<file path="src/rtl/control_sequencer_pkg.sv">
// Shared definitions for the 8-bit bus CPU control path: opcodes,
// control-word bit positions and a helper for building control words.
package control_sequencer_pkg;

    localparam int CTRL_WIDTH = 16;

    // Opcodes (upper nibble of the instruction register).
    localparam logic [3:0] OP_NOP = 4'h0;
    localparam logic [3:0] OP_LDA = 4'h1;
    localparam logic [3:0] OP_ADD = 4'h2;
    localparam logic [3:0] OP_SUB = 4'h3;
    localparam logic [3:0] OP_STA = 4'h4;
    localparam logic [3:0] OP_LDI = 4'h5;
    localparam logic [3:0] OP_JMP = 4'h6;
    localparam logic [3:0] OP_JC  = 4'h7;
    localparam logic [3:0] OP_JZ  = 4'h8;
    localparam logic [3:0] OP_OUT = 4'hE;
    localparam logic [3:0] OP_HLT = 4'hF;

    // Control-word bit indices, reused when wiring register enable/load pins.
    localparam int CTRL_HLT = 15;
    localparam int CTRL_MI  = 14;
    localparam int CTRL_RI  = 13;
    localparam int CTRL_RO  = 12;
    localparam int CTRL_IO  = 11;
    localparam int CTRL_II  = 10;
    localparam int CTRL_AI  = 9;
    localparam int CTRL_AO  = 8;
    localparam int CTRL_EO  = 7;
    localparam int CTRL_SU  = 6;
    localparam int CTRL_BI  = 5;
    localparam int CTRL_OI  = 4;
    localparam int CTRL_CE  = 3;
    localparam int CTRL_CO  = 2;
    localparam int CTRL_J   = 1;
    localparam int CTRL_FI  = 0;

    typedef logic [CTRL_WIDTH-1:0] ctrl_t;

    // One-hot control word with only the given bit set.
    function automatic ctrl_t cbit(input int idx);
        return ctrl_t'(1) << idx;
    endfunction

endpackage

</file>
<file path="src/rtl/control_sequencer_microcode_rom.sv">
// Microcode ROM: pure combinational lookup from {opcode, step, carry, zero}
// to the 16-bit control word plus the end-of-instruction marker rsc.
module microcode_rom
    import control_sequencer_pkg::*;
#(
    parameter int STEP_WIDTH = 3
) (
    input  logic [3:0]            opcode,
    input  logic [STEP_WIDTH-1:0] step,
    input  logic                  carry,
    input  logic                  zero,
    output logic [CTRL_WIDTH-1:0] ctrl,
    output logic                  rsc
);

    // Decode one microinstruction; fetch steps are shared by all opcodes.
    always_comb begin
        // NOTE: every output gets a default first so no path leaves a value
        // unassigned, which would otherwise infer a latch.
        ctrl = '0;
        rsc  = 1'b0;
        case (step)
            STEP_WIDTH'(0): ctrl = cbit(CTRL_CO) | cbit(CTRL_MI);
            STEP_WIDTH'(1): ctrl = cbit(CTRL_RO) | cbit(CTRL_II) | cbit(CTRL_CE);
            STEP_WIDTH'(2): begin
                case (opcode)
                    OP_LDA, OP_ADD, OP_SUB, OP_STA:
                        ctrl = cbit(CTRL_IO) | cbit(CTRL_MI);
                    OP_LDI: begin
                        ctrl = cbit(CTRL_IO) | cbit(CTRL_AI);
                        rsc  = 1'b1;
                    end
                    OP_JMP: begin
                        ctrl = cbit(CTRL_IO) | cbit(CTRL_J);
                        rsc  = 1'b1;
                    end
                    OP_JC: begin
                        if (carry) ctrl = cbit(CTRL_IO) | cbit(CTRL_J);
                        rsc = 1'b1;
                    end
                    OP_JZ: begin
                        if (zero) ctrl = cbit(CTRL_IO) | cbit(CTRL_J);
                        rsc = 1'b1;
                    end
                    OP_OUT: begin
                        ctrl = cbit(CTRL_AO) | cbit(CTRL_OI);
                        rsc  = 1'b1;
                    end
                    OP_HLT: ctrl = cbit(CTRL_HLT);
                    // NOP and the undefined opcodes end here with no strobes.
                    default: rsc = 1'b1;
                endcase
            end
            STEP_WIDTH'(3): begin
                case (opcode)
                    OP_LDA: begin
                        ctrl = cbit(CTRL_RO) | cbit(CTRL_AI);
                        rsc  = 1'b1;
                    end
                    OP_ADD, OP_SUB:
                        ctrl = cbit(CTRL_RO) | cbit(CTRL_BI);
                    OP_STA: begin
                        ctrl = cbit(CTRL_AO) | cbit(CTRL_RI);
                        rsc  = 1'b1;
                    end
                    default: ;
                endcase
            end
            STEP_WIDTH'(4): begin
                if (opcode == OP_ADD || opcode == OP_SUB) begin
                    ctrl = cbit(CTRL_EO) | cbit(CTRL_AI) | cbit(CTRL_FI);
                    if (opcode == OP_SUB) ctrl = ctrl | cbit(CTRL_SU);
                    rsc = 1'b1;
                end
            end
            default: ;
        endcase
    end

endmodule

</file>
<file path="src/rtl/control_sequencer.sv">
// Control sequencer: T-state step counter, halt latch and reset gating
// around the microcode ROM. The control word is combinational in the
// current step so registers see it at the next rising clk.
module control_sequencer
    import control_sequencer_pkg::*;
#(
    parameter int STEP_WIDTH = 3,
    parameter int MAX_STEP   = 5
) (
    input  logic                  clk,
    input  logic                  rst,
    input  logic [3:0]            opcode,
    input  logic                  carry_flag,
    input  logic                  zero_flag,
    output logic [CTRL_WIDTH-1:0] ctrl,
    output logic [STEP_WIDTH-1:0] step,
    output logic                  halted
);

    localparam logic [STEP_WIDTH-1:0] LAST_STEP = STEP_WIDTH'(MAX_STEP - 1);

    logic [CTRL_WIDTH-1:0] rom_ctrl;
    logic                  rsc;

    microcode_rom #(
        .STEP_WIDTH(STEP_WIDTH)
    ) u_rom (
        .opcode(opcode),
        .step  (step),
        .carry (carry_flag),
        .zero  (zero_flag),
        .ctrl  (rom_ctrl),
        .rsc   (rsc)
    );

    // No register may load or drive during reset or after a halt.
    assign ctrl = (rst || halted) ? '0 : rom_ctrl;

    // Step counter and halt latch: halt freezes the step, rsc or the last
    // legal step returns to fetch T0.
    always_ff @(posedge clk) begin
        // NOTE: sequential state uses non-blocking assignments so every
        // register samples pre-edge values, independent of statement order.
        if (rst) begin
            step   <= '0;
            halted <= 1'b0;
        end else if (!halted) begin
            if (ctrl[CTRL_HLT]) begin
                halted <= 1'b1;
            end else if (rsc || step == LAST_STEP) begin
                step <= '0;
            end else begin
                step <= step + STEP_WIDTH'(1);
            end
        end
    end

endmodule

</file>
<file path="config.mk">
export PLATFORM = ihp-sg13g2
export DESIGN_NAME = control_sequencer
export DESIGN_NICKNAME = d
export VERILOG_FILES = /design/src/rtl/control_sequencer_pkg.sv /design/src/rtl/control_sequencer_microcode_rom.sv /design/src/rtl/control_sequencer.sv
export SDC_FILE = /design/constraint.sdc
export NUM_CORES = 1
export LEC_CHECK = 0
export ABC_AREA = 1
export BUFFER_PORTS_ARGS = -buffer_cell sg13g2_buf_4
export CAP_MARGIN = 40
export CELL_PAD_IN_SITES_DETAIL_PLACEMENT = 1
export CELL_PAD_IN_SITES_GLOBAL_PLACEMENT = 2
export CORE_AREA = 20 20 83 86
export CTS_CLUSTER_SIZE = 6
export DETAILED_ROUTE_END_ITERATION = 8
export DIE_AREA = 0 0 103 106
export MAX_ROUTING_LAYER = Metal4
export PLACE_DENSITY_LB_ADDON = 0.1
export SKIP_LAST_GASP = 1
export SLEW_MARGIN = 30
export SYNTH_ARGS = -nofsm -noshare
export SYNTH_HDL_FRONTEND = slang
export SYNTH_SLANG_ARGS = --single-unit
</file>
<file path="constraint.sdc">
create_clock -name clk -period 1.1 [get_ports clk]
set_input_delay 0.055 -clock clk [delete_from_list [all_inputs] [get_ports clk]]
set_output_delay 0.055 -clock clk [all_outputs]
set_load 0.01 [all_outputs]
</file>
# Word level (Yosys, flattened, before mapping)
# Index checks and enable logic that the tools add are counted.
classes:
  n_reduce_logical: 9
  muxes: 15
  bitwise: 2
  add_sub_neg: 1
  eq_ne: 14
op_table:
  columns: ["cell", "count"]
  rows:
  - ["one-hot mux 16 bit (7 select lines)", 1]
  - ["one-hot mux 16 bit (5 select lines)", 1]
  - ["one-hot mux 14 bit (3 select lines)", 1]
  - ["two-way mux 16 bit", 2]
  - ["two-way mux 12 bit", 2]
  - ["== test 4 x 3 -> 1 bit, second input constant", 4]
  - ["== test 4 bit, second input constant", 3]
  - ["== test 4 x 2 -> 1 bit, second input constant", 2]
  - ["two-way mux 7 bit", 1]
  - ["== test 3 x 2 -> 1 bit, second input constant", 2]
  - ["two-way mux 1 bit", 5]
  - ["OR reduction 5 bit", 1]
  - ["== test 4 x 1 -> 1 bit, second input constant", 1]
  - ["OR reduction 2 bit", 2]
  - ["OR reduction 4 bit", 1]
  - ["adder 3 x 1 -> 3 bit, second input constant", 1]
  - ["== test 3 x 1 -> 1 bit, second input constant", 1]
  - ["== test 3 bit, second input constant", 1]
  - ["logical NOT 3 bit", 1]
  - ["logical OR 1 bit", 3]
  - ["two-way mux 3 bit", 1]
  - ["one-hot mux 1 bit (3 select lines)", 1]
  - ["inverter 1 bit", 2]
  - ["AND reduction 2 bit", 1]
totals:
  elab_cells: 43
  out_inout_bits: 20
  reg_bits: 4
  in_bits: 8

# Depth between registers and ports, before layout
# Gate-level depths: netlist of the first run.
logic_depth:
  depth_word: 7
  ltp_mapped: 9
  depth_no_buf: 9

# Hierarchy
# From an unflattened synthesis of the first run, not the netlist that was laid out.
unflattened:
  hier_cells: 109
  hier_area_um2: 1072.3
by_module_without_submodules:
  columns: ["mod", "instances", "cells_per_inst", "area_per_inst_um2", "seq_area_each_um2"]
  rows:
  - ["control_sequencer", 1, 46, 567.9, 196.0]
  - ["microcode_rom", 1, 63, 504.4, 0.0]

# Worst setup path after synthesis of the first run
# Ideal clock, no wire load.
synth_path:
  path_kind: "register -> output"
  start: "register step[0]"
  end: "output ctrl[8]"
  path_stages_with_launch: 5
  t_arrival_ns: 0.767
  path_buffers: 0
  path_slack_ns: 0.278
  cell_sequence: "dfrbpq_1 > inv_1 > nand2_1 > nor4_1 > or2_1"
synth_between:
  elab_chain_len: 3
synth_lines:
  columns: ["element", "line_no", "source"]
  rows:
  - ["from (decl)", "control_sequencer.sv:16", "output logic [STEP_WIDTH-1:0] step,"]
  - ["from (signal assigned)", "control_sequencer.sv:53", "step <= step + STEP_WIDTH'(1);"]
  - ["== test 3 bit (tied with other cells)", "control_sequencer_microcode_rom.sv:22", "case (step)"]
  - ["one-hot mux 16 bit (5 select lines) *", "control_sequencer_microcode_rom.sv:22", null]
  - ["two-way mux 16 bit *", "control_sequencer.sv:37", "assign ctrl = (rst || halted) ? '0 : rom_ctrl;"]
  - ["to (decl)", "control_sequencer.sv:15", "output logic [CTRL_WIDTH-1:0] ctrl,"]
# Mark *: on every way between the ends. The rest lies on a longest branch, timed or not.

# Worst setup path in the final report of the first run
layout_path:
  start: "register step[1]"
  end: "output ctrl[6]"
# Same word-level chain as after synthesis.

==> impl_metrics.json, run 1 <==
{
  "placeableCoreArea_um2": 3770,
  "crit_path_end_kind": "output pin",
  "p_leak_nw": 148,
  "area_delta_synth_final_pct": 55.7,
  "cts-hold-fix-buffers": 0,
  "drv_fanout": 0,
  "route.metal3.wl_um": 1260,
  "grt_antenna_before_repair": 0,
  "hold_violations": 0,
  "drive_above_1_share": 0.415,
  "placement_rows": 16,
  "numClockSinks": 4,
  "fp.dieH_um": 106,
  "boundaryPins": 28,
  "globalplace.congestion": 0.603,
  "synth_area_leader_cell": "sg13g2_dfrbpq_1",
  "die_area_um2": 10900,
  "ctsRootBufferMaster": "sg13g2_buf_2",
  "post-layout-total-power_mw": 0.551,
  "grt_max_degree": 8,
  "cts.htree.levels": 1,
  "drt_drc_violations_left": 0,
  "synthesis.yosys.warnings": 1,
  "postSynthAreaPerCell_um2": 9.89,
  "postSynthCellCount": 89,
  "cts_made_buffers": 3,
  "critPathKind": "reg2out",
  "ys_top_cells_by_count": "24 x sg13g2_nand2_1, 14 x sg13g2_inv_1, 13 x sg13g2_nor2_1",
  "dr.pass1.iters": 4,
  "nets": 133,
  "clkSlewWorstSetupHoldPaths_ns": 0.03,
  "max_clock_freq_ghz": 0.979,
  "die_width_um": 103,
  "place_worst_setup_slack_ns": 0.0762,
  "flip_flop_and_latch_count_after_synthesis": 4,
  "worst-slew-pin-transition_ns": 0.158,
  "dr.first_iter.drc_count": 14,
  "slew_viols_final": 0,
  "start_util": 0.233,
  "timing.clock.skew_ns": 0.000190,
  "outcome": "completed",
  "synthFlopType": "sg13g2_dfrbpq_1",
  "clock_path_buffers": 2,
  "cap_viol_max_count": 0,
  "area_share_of_the_largest_cell_type_after_synthesis": 0.223,
  "setup-tns-final_ns": 0,
  "grt_util_all_layers": 0.0505,
  "hold_class": "in2reg",
  "io_buffers": 27,
  "timing.critical_path.from_type": "flip-flop",
  "tritoncts": "done",
  "metal4WireLength_um": 3,
  "worst_skew_pair.late_latency_ns": 0.14,
  "num_tap_cells": 0,
  "crit_required_ns": 1.04,
  "pwr_density_cell_nw_per_um2": 402,
  "post-route-period-util": 0.928,
  "post_layout_nonfiller_instances": 123,
  "final_antenna_net_count": 0,
  "fillerInstances": 299,
  "grt_pass1_wl_um": 4220,
  "route.layer.metal2.wl_um": 1380,
  "period_needed_ns": 1.02,
  "arrival_ns": 0.97,
  "hpwlAfterDp_um": 2370,
  "routed_via_density": 4.93,
  "path_max_fanout": 7,
  "most_frequent_cell_after_synthesis": "sg13g2_nand2_1",
  "dp.cells": 118,
  "ys_types": 22,
  "diodes": 0,
  "first_global_vias": 677,
  "final_critical_path_setup_slack_ns": 0.0787,
  "vdd_drop_max_mv": 2.53,
  "yosysSeqAreaShare": 0.223,
  "route.vias.total": 606,
  "grt.overflow.total": 0,
  "number_of_setup_violations_in_the_final_report": 0,
  "rsz0062_at_grt": "true",
  "routed_wire_length_per_instance_um": 21.5,
  "max-slew-margin-rel": 0.937,
  "drt-total-wl_um": 2640,
  "ys_top_cells_by_area": "sg13g2_dfrbpq_1 22%, sg13g2_nand2_1 20%, sg13g2_nor2_1 11%, sg13g2_inv_1 8.7%, sg13g2_nand3_1 8.2%",
  "cell_area_after_technology_mapping_um2": 880
}
[worst max-delay path: stages, from the launching register on]
cell,delay [ns]
sg13g2_dfrbpq_2,0.23
sg13g2_nor2_2,0.08
sg13g2_inv_1,0.06
sg13g2_nor2_1,0.06
sg13g2_inv_1,0.06
sg13g2_nor3_2,0.11
sg13g2_inv_1,0.06
sg13g2_nor2_1,0.06
sg13g2_buf_4,0.10
[stage by stage]
| step | hold WS, ns | area, um^2 | utilization |
|---|---|---|---|
| 2_1_floorplan | 0.189 | 902 | - |
| 3_3_place_gp | 0.305 | 1290 | 0.341 |
| 3_5_place_dp | 0.308 | 1290 | 0.341 |
| 4_1_cts | 0.158 | 1330 | 0.353 |
| 5_1_grt | 0.162 | 1370 | 0.363 |
| 6_report | 0.161 | 1370 | 0.363 |
[cell families after synthesis]
family                 Yosys count  synth area share
buffers and inverters           17             0.111
flip-flops                       4             0.223
other                            1           0.00825
AO/OA/AOI/OAI                    2            0.0206
AND/OR/NAND/NOR                 64             0.621
XOR/XNOR                         1            0.0165
[registers in the layout, summed over array words and instances, names as in the netlist]
signal	count
halted	1
step	3
[routing by layer]
metal	share of wire	track usage
Metal5	0	-
Metal4	0.0011	0
Metal3	0.48	0.0619
Metal2	0.52	0.0851
[repair_timing]
action                                  4_1_cts  5_1_grt
pin swaps                                     0        1
setup buffers                                 0        2
resized for setup                             4        6
endpoints found under the setup margin        5        6
[power by group]
group	switching (mW)	internal [mW]
clock network	0.0374	0.0532
registers	0.0202	0.225
logic	0.112	0.103
[cells in the final DEF (no fill, tap or decap), drive strengths merged, types with 2 or more instances in the layout]
cell type and instances:
nor3 2, buf 33, nand2 27, nand3 8
dfrbpq 4, inv 15, nor2b 2, nor2 18
nand2b 2, nand4 2, tiehi 4
[layout make-up]
class	instances	area [um^2]	share of cell area
Timing Repair Buffer	30	414	0.302
Tie cell	4	29.0	0.0212
Multi-Input combinational cell	67	615	0.449
Inverter	15	85.3	0.0623
Clock buffer	3	27.2	0.0199
Sequential cell	4	200	0.146
[path summary, 6_finish.rpt]
check        slack [ns]  cells past startpoint                 start                   end
max reg2reg        0.09                      8     halted$_SDFF_PP0_  step[0]$_SDFFE_PP0P_
max                0.08                      8  step[1]$_SDFFE_PP0P_               ctrl[6]
min                0.16                      3                   rst     halted$_SDFF_PP0_
min reg2reg        0.36                      2  step[0]$_SDFFE_PP0P_  step[0]$_SDFFE_PP0P_
No activity file was read; power rests on OpenSTA's default activity.
==> run 2: changes to the inputs <==
==> constraint.sdc (replaced) <==
create_clock -name clk -period 1.1 [get_ports clk]
set_input_delay 0.11 -clock clk [delete_from_list [all_inputs] [get_ports clk]]
set_output_delay 0.11 -clock clk [all_outputs]
set_load 0.01 [all_outputs]
==> impl_metrics.json, run 2 (synthesized netlist as in run 1, its figures left out) <==
{
  "fp.dieH_um": 106,
  "post-layout-total-power_mw": 0.566,
  "detailed_place.area_um2": 1290,
  "layout.cells.most_common_list": "27 x sg13g2_buf_4, 22 x sg13g2_nand2_1, 12 x sg13g2_inv_1, 10 x sg13g2_nor2_1",
  "area_delta_synth_final_pct": 58.1,
  "outcome": "completed",
  "routed_wire_length_per_instance_um": 21.8,
  "final_antenna_net_count": 0,
  "grt_pass1_wl_um": 4460,
  "crit_required_ns": 0.99,
  "max-slew-margin-rel": 0.937,
  "vdd_drop_max_mv": 11.7,
  "timing.clock.skew_ns": 0.00484,
  "route.vias.total": 620,
  "max_reg_flops": 3,
  "placeableCoreArea_um2": 3770,
  "first_global_vias": 748,
  "hold_slack_ns": 0.208,
  "drive_above_1_share": 0.440,
  "drt_drc_violations_left": 0,
  "max_clock_freq_ghz": 0.969,
  "dr.first_iter.drc_count": 9,
  "dp.cells": 119,
  "rsz0062_at_grt": "true",
  "critical_path.slowest_cell": "sg13g2_dfrbpq_2",
  "routed_via_density": 4.96,
  "number_of_setup_violations_in_the_final_report": 0,
  "worst-slew-pin-transition_ns": 0.158,
  "crit_path_max_incr_delay_ns": 0.19,
  "cp.buffers_inverters": 1,
  "drv_fanout": 0,
  "hpwlAfterDp_um": 2310,
  "p_leak_nw": 142,
  "placement_rows": 16,
  "period_needed_ns": 1.03,
  "crit_path_end_kind": "output pin",
  "place_worst_setup_slack_ns": 0.116,
  "die_width_um": 103,
  "cts_made_buffers": 3,
  "drt-total-wl_um": 2720,
  "grt_max_degree": 8,
  "hold_violations": 0,
  "cts.htree.levels": 1,
  "cap_viol_max_count": 0,
  "reg_with_most_ffs": "step",
  "nets": 135,
  "critPathKind": "reg2out",
  "hold_class": "in2reg",
  "die_area_um2": 10900,
  "path_max_fanout": 4,
  "grt_antenna_before_repair": 0,
  "grt.overflow.total": 0,
  "numClockSinks": 4,
  "tritoncts": "done",
  "diodes": 0,
  "ctsRootBufferMaster": "sg13g2_buf_2",
  "setup-tns-final_ns": 0,
  "pwr_density_cell_nw_per_um2": 407,
  "critical_path.top_delay_family": "simple AND/OR/NAND/NOR gates",
  "arrival_ns": 0.92,
  "largestRegisters": "step (3), halted (1)",
  "start_util": 0.233,
  "post_layout_nonfiller_instances": 125,
  "grt_util_all_layers": 0.0514,
  "io_buffers": 27,
  "num_tap_cells": 0,
  "final_critical_path_setup_slack_ns": 0.0681,
  "dr.pass1.iters": 4,
  "most_common_cell_after_layout_fill_and_taps_aside": "sg13g2_buf_4",
  "rrSetupSlack_ns": 0.18,
  "boundaryPins": 28,
  "postLayoutCoreUtil": 0.369,
  "timing.critical_path.from_type": "flip-flop",
  "clock_path_buffers": 2,
  "clkSlewWorstSetupHoldPaths_ns": 0.04,
  "globalplace.congestion": 0.604,
  "worst_skew_pair.late_latency_ns": 0.14,
  "post-route-period-util": 0.938,
  "critical_path_cell_list": "nor2_2 -> nand2_2 -> nor2_2 -> nand3_1 -> nand3_1 -> buf_4",
  "slew_viols_final": 0,
  "finalInstanceArea_um2": 1390
}
run 2: worst paths after layout:
path	startpoint	to	cells after the start
setup / recovery	halted$_SDFF_PP0_	ctrl[9]	6
hold / removal	rst	halted$_SDFF_PP0_	3
setup reg to reg	step[1]$_SDFFE_PP0P_	step[1]$_SDFFE_PP0P_	7
hold reg to reg	step[0]$_SDFFE_PP0P_	step[0]$_SDFFE_PP0P_	2
run 2: worst register-to-register path: cells and delay by family (launching register included):
kind / cells / stage delay [ns]
buffers and inverters: 1 / 0.11
and+or+nand+nor: 6 / 0.47
DFF: 1 / 0.22
run 2: area by class of cell:
class                   count  area, um^2
fillers                   313        2380
multi-input cells          67         615
repair buffers             32         432
flip-flops and latches      4         201
inverters                  15        87.1
tie cells                   4        29.0
clock buffers               3        27.2
run 2: repair_timing:
item	CTS	global route
pin swaps	1	4
gates resized for setup	2	12
endpoints found under the setup margin	4	14
setup buffers	1	2
hold buffers	0	0
run 2: report_power, final:
part           switching (mW)  internal (mW)
registers              0.0186          0.225
logic                   0.119          0.108
clock network          0.0425         0.0533
total                   0.180          0.386
run 2: metal layers:
layer   wire, um  track usage  up-vias
Metal3      1220       0.0616        0
Metal2      1500       0.0887      278
Metal4         0            0        0
Metal5         0            -        -
Metal1         -            -      342
